### config.mk
export PLATFORM = ihp-sg13g2
export DESIGN_NAME = vga_pixel_feeder
export DESIGN_NICKNAME = d
export VERILOG_FILES = /design/src/rtl/vga_pixel_feeder.sv
export SDC_FILE = /design/constraint.sdc
export NUM_CORES = 1
export LEC_CHECK = 0
export ABC_CLOCK_PERIOD_IN_PS = 1830
export BUFFER_PORTS_ARGS = -buffer_cell sg13g2_buf_2
export CELL_PAD_IN_SITES_DETAIL_PLACEMENT = 1
export CELL_PAD_IN_SITES_GLOBAL_PLACEMENT = 1
export CORE_MARGIN = 20
export CORE_UTILIZATION = 47
export DETAILED_ROUTE_END_ITERATION = 10
export HOLD_SLACK_MARGIN = 0.05
export PLACE_DENSITY = 0.78
export SETUP_SLACK_MARGIN = 0.02
export SYNTH_ARGS = -nofsm -noshare
export SYNTH_HDL_FRONTEND = slang
export SYNTH_SLANG_ARGS = --single-unit
### constraint.sdc
create_clock -name iCLK -period 1.83 [get_ports iCLK]
set_input_delay 0 -clock iCLK [delete_from_list [all_inputs] [get_ports iCLK]]
set_output_delay 0 -clock iCLK [all_outputs]
set_load 0.05 [all_outputs]
### src/rtl/vga_pixel_feeder.sv
// vga_pixel_feeder: frame-locked pixel FIFO for the VGA controller with box overlay and underflow tracking
module vga_pixel_feeder #(
  parameter int FIFO_DEPTH = 16,
  parameter int ADDR_W = 4,
  parameter int PREFILL = 8,
  parameter int H_ACT = 640,
  parameter int V_ACT = 480,
  parameter logic [23:0] BOX_COLOR = 24'hFF0000,
  parameter logic [23:0] UNDER_COLOR = 24'h00FF00
) (
  input  logic        iCLK,
  input  logic        iRST,
  input  logic        iPix_Valid,
  input  logic [23:0] iPix_Data,
  input  logic        iPix_SOF,
  output logic        oPix_Ready,
  input  logic        iRequest,
  input  logic        iVGA_V_SYNC,
  input  logic        iBox_En,
  input  logic [12:0] iBox_X0,
  input  logic [12:0] iBox_X1,
  input  logic [12:0] iBox_Y0,
  input  logic [12:0] iBox_Y1,
  output logic [7:0]  oRed,
  output logic [7:0]  oGreen,
  output logic [7:0]  oBlue,
  output logic        oUnderflow,
  output logic [15:0] oUnderflow_Cnt,
  output logic        oSync_Lost
);
  localparam logic [ADDR_W:0] PRE = (ADDR_W + 1)'(PREFILL);
  localparam logic [12:0] X_LAST = 13'(H_ACT - 1);
  localparam logic [12:0] Y_LAST = 13'(V_ACT - 1);
  typedef enum logic [1:0] {SEEK, FILL, RUN} state_t;
  state_t state, stateNext;
  logic [24:0] mem [FIFO_DEPTH];
  logic [24:0] head;
  logic [ADDR_W:0] wrPtr, rdPtr, count;
  logic [12:0] x, y, bx0, bx1, by0, by1;
  logic [23:0] pixNext;
  logic ben, vsyncQ, vsFall, full, empty, push, pop, lost, under, onBox;
  assign count = wrPtr - rdPtr;
  assign full = count[ADDR_W];
  assign empty = wrPtr == rdPtr;
  assign head = mem[rdPtr[ADDR_W-1:0]];
  assign vsFall = vsyncQ && !iVGA_V_SYNC;
  assign oPix_Ready = !iRST && (state == SEEK || !full);
  // while seeking, everything is accepted but only the SOF pixel is kept
  assign push = iPix_Valid && oPix_Ready && (state != SEEK || iPix_SOF);
  assign under = state == RUN && iRequest && empty;
  assign lost = state == RUN && iRequest && !empty && (head[24] != (x == '0 && y == '0));
  assign pop = state == RUN && iRequest && !empty && !lost;
  assign onBox = ben && bx0 <= bx1 && by0 <= by1 &&
    (((x == bx0 || x == bx1) && y >= by0 && y <= by1) || ((y == by0 || y == by1) && x >= bx0 && x <= bx1));
  assign pixNext = (state != RUN || lost) ? 24'd0 : under ? UNDER_COLOR : onBox ? BOX_COLOR : head[23:0];
  always_comb begin
    stateNext = state;
    if (state == SEEK && push) stateNext = FILL;
    if (state == FILL && vsFall && count >= PRE) stateNext = RUN;
    if (state == RUN && lost) stateNext = SEEK;
  end
  always_ff @(posedge iCLK) begin
    vsyncQ <= iVGA_V_SYNC;
    if (push) mem[wrPtr[ADDR_W-1:0]] <= {iPix_SOF, iPix_Data};
    if (iRST) begin
      state <= SEEK;
      wrPtr <= '0;
      rdPtr <= '0;
      x <= '0;
      y <= '0;
      {ben, bx0, bx1, by0, by1} <= '0;
      {oRed, oGreen, oBlue} <= '0;
      oUnderflow <= 1'b0;
      oUnderflow_Cnt <= '0;
      oSync_Lost <= 1'b0;
    end else begin
      state <= stateNext;
      wrPtr <= lost ? '0 : wrPtr + (ADDR_W + 1)'(push);
      rdPtr <= lost ? '0 : rdPtr + (ADDR_W + 1)'(pop);
      if (vsFall) begin
        x <= '0;
        y <= '0;
        {ben, bx0, bx1, by0, by1} <= {iBox_En, iBox_X0, iBox_X1, iBox_Y0, iBox_Y1};
      end else if (iRequest) begin
        x <= x == X_LAST ? '0 : x + 13'd1;
        y <= (x == X_LAST && y != Y_LAST) ? y + 13'd1 : y;
      end
      if (iRequest) {oRed, oGreen, oBlue} <= pixNext;
      oUnderflow <= under;
      oUnderflow_Cnt <= (under && oUnderflow_Cnt != 16'hFFFF) ? oUnderflow_Cnt + 16'd1 : oUnderflow_Cnt;
      oSync_Lost <= lost;
    end
  end
endmodule
==> metrics list, run 1 <==
- Avg Cell Area, Syn: 22.6 sq um
- The run finished, with violations left.
- For this run, the register share of the synthesized area comes to 0.533.
- Across every metal layer, demand over resource in global routing totals 0.104.
- Insertion delay of the later-clocked pin in the worst-skew pair: 0.35 ns
- Vias in the first global route: 20220
- Counting the fill cells in the layout gives 5789.
* First-pass detailed-route iteration total: 4
- In the routed design, unresolved DRC markers number 0.
- The first global-routing pass estimated 160 mm of wire.
* Power Total: 0.0296 W
* Cell taking the most area after synthesis: dfrbpq_1
- Multi-input combinational cell area: 0.0198 sq mm
* Routed Wire Length: 117 mm
* Synthesis Warnings: 1
- Required time at the worst-slack endpoint: 2.03 ns
* Violations in the final reports: fanout limit, setup timing
- Routed signal wires occupy layers up through Metal4.
- Summed over all nets, wire length on Metal3 after detailed routing comes to 45.6 mm.
- For this design the top-level I/O count stands at 126.
- The HPWL after detailed placement is 77.9 mm.
- Once routing completed, OpenROAD measured the worst setup slack at -0.146 ns.
* RePlAce Congestion: 0.492
- Worst hold path type: input port to flip-flop
* Rel. slew slack: 0.809
- In this run the core area contains 84 standard-cell rows.
* Number of library cell types mapped by synthesis: 39
- Dpl cell area: 0.0542 sq mm
- Largest net degree at the start of global routing: 17
* # port buffers: 125
- Clock tree from TritonCTS: built
- Vert. Die Dim: 363 microns
* DR iter-0 viols: 1042
* Number of antenna violations at the first check in global routing: 0
- Critical Path Source Type: flip-flop
- Max-cap violations: 0
* Capture instance of the worst register-to-register path: mem[14][11]$_DFFE_PP_
- The max-fanout violation count came to 1.
- Sum of Metal4 wire segment lengths after detailed routing: 3.12 mm
- The worst hold path was traced through 2 stages.
* Number of clock buffers inserted by TritonCTS: 84
- After synthesis, the cell types taking the most area are dfrbpq_1 53%, mux2_1 15%, mux4_1 9.7%, nand2_1 2.3%, buf_1 2.0%.
- Slack of the worst reg-to-reg path: -0.15 ns
* Final Slew Violations: 0
- Hold violation count in the final report: 0
* Number of tap instances: 0
* Hold path startpoint: iVGA_V_SYNC
- Area growth, synth to finish: 28.7%
* Final clock skew: 0.0273 ns
- After layout, the minimum clock period comes to 1.98 ns.
* Net count of the finished layout: 3228
- CP endpoint kind: flip-flop
- VDD sags by at most 6.94 mV.
- Number of instances in the synthesized netlist: 2167
- Unrepaired setup endpoints after global routing: yes
- Of the cells placed in the final design, the portion with a size suffix greater than 1 is 0.146.
- The clock tree synthesis step divided the H-tree into 4 levels.
- In this run the worst path has a maximum fanout of 8.
- Die X: 363 microns
- Initial cell density of the core: 0.479
- Core Region: 0.102 sq mm
- In this run the cell area of the synthesized design comes to 0.0490 sq mm.
- Endpoints failing setup: 274
- Via density per instance: 6.19
- Post-synth top area share: 0.533
- In this run the critical register-to-register path is launched from wrPtr[1]$_SDFF_PP0_.
- Routed len/inst: 37.2 microns
- The critical path in this run is classified as flip-flop to flip-flop.
- 0 antenna diodes ended up in the layout.
- The sequential cells in the finished layout cover a total of 0.0262 sq mm.
- Slew @ Worst Pin: 0.479 ns
- Gr ovfl total: 0
- Final total negative setup slack: -14.43 ns
- After clock tree synthesis, the clock-pin slew on the worst setup and hold paths is 0.03 ns.
* Peak Freq: 0.506 GHz
* Core Util, Final: 0.616
* # clock sinks: 534
- Leakage: 2650 nW
- Counting along the longest clock path gives a buffer depth of 3.
- WL Metal2: 68.6 mm
- Period Utilization, post-route: 1.08
* Cell count of the worst reg-to-reg path: 13
- Final Cell Area: 0.0631 sq mm
- Data on the critical path arrives at its endpoint at 2.18 ns.
- In this run the power density over the cells is 469 mW/mm^2.
- Hold path endpoint: vsyncQ$_DFF_P_
- In this run the remaining antenna-violating nets after routing total 0.
* Root buf cell: buf_16
- Flip-flop and latch count after synthesis: 534
- The floorplan step defined a die boundary enclosing 0.132 sq mm.
* Vias post-DR: 19542
## cell families (layout without fill, tap and decap cells)
group / count (synthesis) / in the layout / share of synthesized area
compound gates: 182 / 182 / 0.0361
xor+xnor: 81 / 81 / 0.0240
buf+inv: 323 / 780 / 0.0672
flops: 534 / 534 / 0.533
mux: 527 / 527 / 0.246
other cells: 1 / 534 / 0.000148
simple gates: 519 / 519 / 0.0934
## Yosys cell counts, drive strengths merged
master	instances
nand2	157
nor2	80
tiehi	1
nor3	20
and4	8
nor4	25
buf	272
xnor2	47
or3	4
inv	51
o21ai	56
a21o	4
dfrbpq	534
and2	7
and3	8
nand3	34
a221oi	11
nand3b	8
nor2b	46
or4	6
mux4	125
mux2	402
nand4	26
xor2	34
a22oi	20
a21oi	91
nand2b	85
or2	5
## where the power goes
part / switching [W] / total [W] / internal (W)
sequential: 0.000195 / 0.0165 / 0.0163
combinational: 0.000744 / 0.00158 / 0.000837
clock: 0.00380 / 0.0115 / 0.00769
## through the flow
step                worst slack (ns)  instances  hold slack (ns)
finish                        -0.146       3157            0.196
global route                  -0.286       3157            0.112
CTS                          0.00133       3075           0.0518
global placement             -0.0487       2854            0.111
detailed placement            -0.122       2854            0.113
floorplan                      0.134       2700           0.0322
## state kept, by name (all words and copies together) (netlist names)
signal / flops
ben: 1
bx0: 13
bx1: 13
by0: 13
by1: 13
mem: 400
oBlue: 8
oGreen: 8
oRed: 8
oSync_Lost: 1
oUnderflow: 1
oUnderflow_Cnt: 16
rdPtr: 5
state: 2
vsyncQ: 1
wrPtr: 5
x: 13
y: 13
## metal layers
layer | track usage | up-vias
Metal5 | 0 | -
Metal4 | 0.000927 | 0
Metal3 | 0.158 | 426
Metal2 | 0.270 | 9536
Metal1 | - | 9580
## worst max path at each step
stage	from	endpoint	slack (ns)	cells past startpoint
after floorplan	wrPtr[0]$_SDFF_PP0_	mem[3][10]$_DFFE_PP_	0.13	13
after detailed placement	y[1]$_SDFFE_PP0P_	oBlue[7]$_SDFFE_PP0P_	-0.12	10
after global placement	y[0]$_SDFFE_PP0P_	oBlue[5]$_SDFFE_PP0P_	-0.05	10
after global routing	wrPtr[0]$_SDFF_PP0_	mem[14][11]$_DFFE_PP_	-0.29	13
final	wrPtr[1]$_SDFF_PP0_	mem[14][11]$_DFFE_PP_	-0.15	13
after CTS	rdPtr[1]$_SDFF_PP0_	mem[15][1]$_DFFE_PP_	0.001	13
## critical path, cell delays in order (launching register included)
cell      delay, ns
dfrbpq_2       0.20
nand2b_1       0.09
a21o_1         0.14
a21oi_2        0.08
buf_2          0.11
o21ai_1        0.13
mux2_2         0.18
nand3_1        0.14
buf_8          0.13
buf_1          0.07
nor3_2         0.15
buf_8          0.16
buf_16         0.10
mux2_1         0.17
## cell usage in the layout, fill, tap and decap left out, drive strengths merged
| master | instances |
|---|---|
| nor2b | 46 |
| nor2 | 80 |
| nand3b | 8 |
| xor2 | 34 |
| tiehi | 534 |
| nor3 | 20 |
| a221oi | 11 |
| xnor2 | 47 |
| mux4 | 125 |
| and2 | 7 |
| or2 | 5 |
| and3 | 8 |
| and4 | 8 |
| or4 | 6 |
| dlygate4sd3 | 95 |
| a21oi | 91 |
| nor4 | 25 |
| nand2 | 157 |
| a21o | 4 |
| inv | 52 |
| mux2 | 402 |
| nand3 | 34 |
| or3 | 4 |
| a22oi | 20 |
| dfrbpq | 534 |
| o21ai | 56 |
| nand4 | 26 |
| nand2b | 85 |
| buf | 633 |
## what timing repair did
action                                  CTS  global route
hold buffers                             94             1
setup buffers                            29            85
gates resized for setup                  48           190
hold endpoints to repair                311             1
endpoints found under the setup margin  220           389
pin swaps                                24            44
## area by class of cell
class / instances / area share
timing repair buffer: 631 / 0.135
sequential: 534 / 0.415
tie: 534 / 0.0614
clock buffer: 97 / 0.0697
inverter: 51 / 0.00457
clock inverter: 1 / 0.000115
multi-input combinational: 1309 / 0.314
Note: power is estimated with default switching activity, not from simulation.
==> run 2, diff against run 1 <==
--- a/config.mk
+++ b/config.mk
@@ -10,10 +10,10 @@
 export CELL_PAD_IN_SITES_DETAIL_PLACEMENT = 1
 export CELL_PAD_IN_SITES_GLOBAL_PLACEMENT = 1
 export CORE_MARGIN = 20
-export CORE_UTILIZATION = 47
+export CORE_UTILIZATION = 40
 export DETAILED_ROUTE_END_ITERATION = 10
 export HOLD_SLACK_MARGIN = 0.05
-export PLACE_DENSITY = 0.78
+export PLACE_DENSITY = 0.68
 export SETUP_SLACK_MARGIN = 0.02
 export SYNTH_ARGS = -nofsm -noshare
 export SYNTH_HDL_FRONTEND = slang
==> run 2 against run 1 <==
The run still ends with fanout limit, setup timing unresolved. Via count is 4.5% lower. Non-clock buffer count increased by 11. Sequential cell count is the same. Largest power group unchanged.
==> metrics list, run 2 (synthesis results as in run 1) <==
* Result of the run: finished with violations
* Violations in the final reports: fanout limit, setup timing
- Summing over every cut layer, the via total after detailed routing is 18655.
- Worst Path Max Fanout: 7
* Worst path slowest cell: or4_1
* Cell Count, Final, Fillers Out: 3168
* First-pass detailed-route iteration total: 5
* Period Utilization, post-route: 1.08
- The worst hold path begins at iVGA_V_SYNC.
* CP endpoint kind: flip-flop
- In this run the vertical extent of the chip is 390 microns.
* Net count of the finished layout: 3239
* Die X: 390 microns
* Max-cap violations: 0
- The initial antenna violation count is 0.
- The clock arrives with 0.0156 ns of skew.
* Placed cells: 2879
* Residual DRC count: 0
- Dpl cell area: 0.0543 sq mm
- Clk pwr share: 0.388
* HPWL Detailed: 78.7 mm
- Initial cell density of the core: 0.407
- The number of global-route vias before repair came to 20314.
- Routed Wire Length: 108 mm
- The internal power of the cells totals 0.0249 W.
* Critical Path Source Type: flip-flop
- Startpoint of the most critical register-to-register path: wrPtr[1]$_SDFF_PP0_
- Buf+Inv Stages, Crit Path: 7
- The worst hold path belongs to the class input port to flip-flop.
- In this run the remaining antenna-violating nets after routing total 0.
* Ant. Diodes: 0
- # port buffers: 125
- Rel. slew slack: 0.822
- Number of clock buffers inserted by TritonCTS: 84
- CP cell instances: nand2b_2, a21o_1, a21oi_2, buf_2, o21ai_1, mux2_2, buf_2, nand3_1, buf_2, buf_8, or4_1, buf_4, buf_8, buf_16, mux2_1
- Area growth, synth to finish: 28.2%
- At the later pin of the worst-skew pair, clock insertion delay measures 0.35 ns.
- Worst supply voltage drop on vdd: 10.1 mV
- Ratio of cells with drive above 1 in the final layout: 0.151
- The core region is 0.120 sq mm.
* Via density per instance: 5.89
- Power Density: 469 mW/mm^2
- Final Slew Violations: 0
* First-pass GRT wire length: 158 mm
- Switching Share: 0.157
- Setup repair after global routing could not meet its margin everywhere.
- Worst-case setup margin in the final layout: -0.148 ns
- Leaving out fill and tap cells, the most frequent cell in the layout is tiehi.
- Worst hold slack: 0.144 ns
* Final critical-path required period: 1.98 ns
- After detailed routing, the average wire length per cell comes to 34.0 microns.
- Final Cell Area: 0.0629 sq mm
- Tap insertion was completed with 0 tapcells.
- The share of total power dissipated in sequential elements is 0.560.
* Aggregate global-route resource usage: 0.0889
* Root buf cell: buf_16
- Arrival time of data at the critical path endpoint: 2.21 ns
- In this design, the stage delay of the slowest critical-path cell is 0.21 ns.
* Net switching power: 0.00464 W
- The clock tree synthesis step divided the H-tree into 4 levels.
- The total count of hold-check failures in the final report was 0.
* Gr ovfl total: 0
* Leakage: 3800 nW
- Largest net degree at the start of global routing: 17
- At the end of routability-driven placement, the weighted congestion stood at 0.493.
* Worst setup path category: flip-flop to flip-flop
* Register clock-pin slew on the reported worst setup and hold paths: 0.03 ns
- Maximum clock insertion buffer count: 3
- Most used cell, CP: buf_2
- The register with the most flip-flops in the layout has 400 of them.
- Number of inserted filler cells in the final layout: 7224
- Slew @ Worst Pin: 0.446 ns
- CTS saw 534 sinks.
- Leading cell types in the layout, fill and taps excluded: 534 x tiehi, 496 x dfrbpq_1, 401 x mux2_1
- Total number of placement rows: 91
- Based on the critical path, the design can be clocked at up to 0.506 GHz.
* Slack of the worst reg-to-reg path: -0.15 ns
- The floorplan step defined a die boundary enclosing 0.152 sq mm.
* DR iter-0 viols: 900
- Beginning of the critical path: wrPtr[1]$_SDFF_PP0_
- Num ports: 126
- TritonCTS built the clock tree.
- The share of total power dissipated in combinational logic is 0.053.
* Required time at the worst-slack endpoint: 2.06 ns
- Delay-heaviest family, CP: buffers and inverters
- The max-fanout violation count was 1.
* Endpoints failing setup: 273
- Total power for the finished layout comes to 0.0295 W.
run 2: cell types whose count changed in the layout (fill, tap and decap cells not counted), moves of 5 or more:
cell and change:
buf_16 -7, nor4_2 +5, dfrbpq_2 +13, buf_8 -5, dlygate4sd3_1 -8, nor4_1 -5, dfrbpq_1 -13, buf_1 +12
buf_4 +5, buf_2 +14
run 2: path summary, 6_finish.rpt:
check / endpoint / depth (start not counted)
hold reg to reg: oBlue[3]$_SDFFE_PP0P_ / 2
setup / recovery: mem[10][8]$_DFFE_PP_ / 15
setup reg to reg: mem[10][8]$_DFFE_PP_ / 15
hold / removal: vsyncQ$_DFF_P_ / 2
run 2: power by group through the flow:
| stage | registers, W | clock network [W] | logic (W) |
|---|---|---|---|
| 3_3_place_gp | 0.0166 | 0 | 0.00131 |
| 5_1_grt | 0.0165 | 0.0120 | 0.00169 |
| 4_1_cts | 0.0165 | 0.0115 | 0.00150 |
| 3_5_place_dp | 0.0166 | 0 | 0.00134 |
| 6_report | 0.0165 | 0.0114 | 0.00155 |
| 2_1_floorplan | 0.0165 | 0 | 0.00104 |
run 2: per-layer routing:
| metal | global-route usage | share of wire | routed length (microns) | vias to the layer above |
|---|---|---|---|---|
| Metal4 | 0.000793 | 0.015 | 1620 | 0 |
| Metal3 | 0.139 | 0.42 | 45100 | 240 |
| Metal1 | - | - | - | 9603 |
| Metal5 | 0 | 0 | 0 | - |
| Metal2 | 0.225 | 0.57 | 60800 | 8812 |
run 2: worst reg2reg max path: cells and delay by family (launching register included):
| kind | cells | stage delay, ns |
|---|---|---|
| and+or+nand+nor | 3 | 0.41 |
| DFF | 1 | 0.19 |
| AOI/OAI and AO/OA | 3 | 0.29 |
| muxes | 2 | 0.30 |
| buffers and inverters | 7 | 0.68 |
run 2: per-stage QoR:
stage / setup slack [ns] / TNS [ns] / utilization
after floorplan: 0.134 / 0 / -
after global placement: -0.310 / -28.74 / 0.451
after CTS: -0.0125 / -0.0186 / 0.508
after detailed placement: -0.298 / -26.28 / 0.451
final: -0.148 / -16.70 / 0.522
after global routing: -0.222 / -45.23 / 0.522
run 2: what timing repair did:
item	CTS	global route
pin swaps	38	46
resized for setup	87	154
hold buffers	87	0
setup endpoints to repair	275	397
setup buffers	65	46
hold endpoints to repair	313	0
run 2: final cells by class:
type	instances	area, sq um	share of cell area
Sequential cell	534	26200	0.417
Multi-Input combinational cell	1309	19800	0.316
Timing Repair Buffer	642	8250	0.131
Clock buffer	97	4400	0.0700
Tie cell	534	3880	0.0616
Inverter	51	279	0.00444
Clock inverter	1	7.26	0.000115
==> run 3, diff against run 2 <==
--- a/config.mk
+++ b/config.mk
@@ -6,14 +6,14 @@
 export NUM_CORES = 1
 export LEC_CHECK = 0
 export ABC_CLOCK_PERIOD_IN_PS = 1830
-export BUFFER_PORTS_ARGS = -buffer_cell sg13g2_buf_2
 export CELL_PAD_IN_SITES_DETAIL_PLACEMENT = 1
 export CELL_PAD_IN_SITES_GLOBAL_PLACEMENT = 1
 export CORE_MARGIN = 20
 export CORE_UTILIZATION = 40
 export DETAILED_ROUTE_END_ITERATION = 10
+export DONT_BUFFER_PORTS = 1
 export HOLD_SLACK_MARGIN = 0.05
-export PLACE_DENSITY = 0.68
+export PLACE_DENSITY = 0.67
 export SETUP_SLACK_MARGIN = 0.02
 export SYNTH_ARGS = -nofsm -noshare
 export SYNTH_HDL_FRONTEND = slang
==> run 3 against run 2 <==
The run ends with hold timing, fanout limit unresolved. Final cell count decreased by 4.6%. Routed wire length decreased by 0.70%. Hold slack got worse by 0.15 ns. Non-clock buffer count decreased by 145. Critical path depth decreased by 1. Largest cell class unchanged. Largest power group unchanged.
==> metrics list, run 3 (synthesis results as in run 1) <==
- The run finished, with violations left.
- The final reports fail on hold timing, fanout limit.
- Unrepaired setup endpoints after global routing: yes
* Routed Wire Length: 107 mm
- # clock sinks: 534
- At the worst endpoint, the required time is 2.06 ns.
- The die covers 0.152 sq mm.
- Ant. Diodes: 0
- Maximum clock insertion buffer count: 3
* Slew @ Worst Pin: 0.640 ns
* Cell Count, Final, Fillers Out: 3023
* Worst path slowest cell: dfrbpq_2
- After clock tree synthesis, the clock-pin slew on the worst setup and hold paths is 0.03 ns.
* Die X: 390 microns
- DR iter-0 viols: 749
* Largest net degree at the start of global routing: 79
- Max-cap violations: 0
- The critical path goes through nand2b_1, a21o_1, a21oi_2, buf_2, nor2_2, a21oi_2, nand3_1, buf_8, or4_1, buf_8, buf_16, buf_16, buf_1, mux2_1.
- Of the total power, the share spent switching nets is 0.156.
- For this run, the total global-route usage over all layers was measured as 0.0877.
- Summed over all nets, the switching power comes to 0.00458 W.
- After floorplanning, the core was sized to cover 0.120 sq mm.
* Root buf cell: buf_16
* Number of clock buffers inserted by TritonCTS: 84
- The tightest min-delay check is of the input port to flip-flop type.
- Core Util, Final: 0.506
* First-pass GRT wire length: 155 mm
- Residual DRC count: 0
- For this configuration, the core starts out at a cell density of 0.407.
- The internal power of the cells totals 0.0249 W.
* Insertion delay of the later-clocked pin in the worst-skew pair: 0.35 ns
- DRT antenna net count: 0
* Placed cells: 2685
* Most common library cell in the layout ignoring fill and taps: tiehi
* Number of tap instances: 0
- Port buffering added 0 buffers.
* Number of max-fanout violations in the final report: 2
- Total number of placement rows: 91
* Rel. slew slack: 0.745
- Pin placement for this block handled 126 I/O pins.
- Clk pwr share: 0.388
- Power comes to 0.0294 W.
* Clock tree from TritonCTS: built
* First-pass detailed-route iteration total: 5
- Vias post-DR: 17894
- The initial antenna violation count came to 1.
* RePlAce Congestion: 0.483
- Count of H-tree levels built during CTS: 4
- Number of inserted filler cells in the final layout: 7297
- Delay-heaviest family, CP: buffers and inverters
* Routed len/inst: 35.3 microns
* Gr ovfl total: 0
* Leading cell types in the layout, fill and taps excluded: 534 x tiehi, 494 x dfrbpq_1, 401 x mux2_1
- Summed over all cells, the static leakage comes to 3900 nW.
- Net count of the finished layout: 3094
- Flip-flop count of the largest register, all copies and words added: 400
- The count of final max-slew check failures came to 0.
* Vias in the first global route: 19450
* Hold violation count in the final report: 3
* Arrival time of data at the critical path endpoint: 2.04 ns
- In the global route stage, Metal4 resource usage came out at 0.000109.
- Of the total power, combinational logic draws 0.050.
* Peak Freq: 0.552 GHz
* Final critical-path required period: 1.81 ns
- Part of the total power dissipated in sequential elements: 0.561
* Via density per instance: 5.92
- Of the cells placed in the final design, the portion with a size suffix greater than 1 is 0.104.
- Of the available clock period, the critical path in the final layout requires 0.990.
* CP max stage delay: 0.20 ns
- Endpoints failing setup: 0
- Across all hold checks on the routed design, the worst slack comes to -0.00810 ns.
* HPWL Detailed: 75.9 mm
* Worst supply voltage drop on vdd: 19.5 mV
- The worst setup path is launched from a flip-flop.
* Vert. Die Dim: 390 microns
- Final clock skew: 0.0188 ns
- Worst setup path category: flip-flop to flip-flop
- GRT busiest layer: Metal2
- CP endpoint kind: flip-flop
- Metal3 demand-to-capacity share in global routing: 0.142
- Area growth, synth to finish: 24.2%
- Routing usage on Metal2: 0.216
- Worst Path Max Fanout: 8
* Buf+Inv Stages, Crit Path: 6
- Power Density: 483 mW/mm^2
run 3: changes by cell type in the layout (fill, tap and decap cells not counted), moves of 5 or more:
cell	change
nand2b_1	+5
buf_16	-31
buf_4	+16
buf_2	-148
dlygate4sd3_1	+55
buf_1	-34
nand2b_2	-5
run 3: per-stage QoR:
| step | setup slack (ns) | setup TNS [ns] | cell area [sq um] |
|---|---|---|---|
| 4_1_cts | 0.00909 | 0 | 59700 |
| 6_report | 0.0186 | 0 | 60900 |
| 3_3_place_gp | -0.235 | -7.38 | 52800 |
| 5_1_grt | -0.131 | -1.61 | 60900 |
| 3_5_place_dp | -0.226 | -8.37 | 52800 |
| 2_1_floorplan | 0.134 | 0 | 52900 |
run 3: path summary, 6_finish.rpt:
kind,cells after the start,from,to,slack (ns)
setup / recovery,14,rdPtr[1]$_SDFF_PP0_,mem[2][14]$_DFFE_PP_,0.02
hold / removal,2,iRST,oRed[0]$_SDFFE_PP0P_,-0.008
hold reg to reg,1,mem[13][16]$_DFFE_PP_,mem[13][16]$_DFFE_PP_,0.31
setup reg to reg,14,rdPtr[1]$_SDFF_PP0_,mem[2][14]$_DFFE_PP_,0.02
run 3: cell type report:
class	instances	area, sq um	share of cell area
clock buffers	97	4400	0.0722
clock inverters	1	7.26	0.000119
inverters	51	285	0.00467
multi-input cells	1309	19800	0.325
flip-flops and latches	534	26200	0.430
tie cells	534	3880	0.0636
repair buffers	497	6320	0.104
run 3: routing by layer:
metal | wire length [microns] | vias to the layer above | share of wire
Metal1 | - | 9316 | -
Metal2 | 58400 | 8379 | 0.55
Metal3 | 47100 | 199 | 0.44
Metal4 | 1250 | 0 | 0.012
Metal5 | 0 | - | 0
run 3: timing repair:
item                       CTS  global route
hold buffers               137             6
setup buffers                5            45
setup endpoints to repair  199           173
pin swaps                    5            56
gates cloned                 0             0
hold endpoints to repair   515            35
resized for setup           42            84
run 3: power groups by stage:
stage / registers [W] / clock network, W / logic, W
floorplan: 0.0165 / 0 / 0.00104
global placement: 0.0166 / 0 / 0.00110
detailed placement: 0.0166 / 0 / 0.00112
CTS: 0.0165 / 0.0115 / 0.00138
global route: 0.0166 / 0.0120 / 0.00163
finish: 0.0165 / 0.0114 / 0.00149
run 3: worst register-to-register path: stages, from the launching register on:
cell	delay (ns)
dfrbpq_2	0.20
nand2b_1	0.08
a21o_1	0.13
a21oi_2	0.10
buf_2	0.11
nor2_2	0.04
a21oi_2	0.11
nand3_1	0.13
buf_8	0.12
or4_1	0.20
buf_8	0.10
buf_16	0.07
buf_16	0.08
buf_1	0.08
mux2_1	0.13
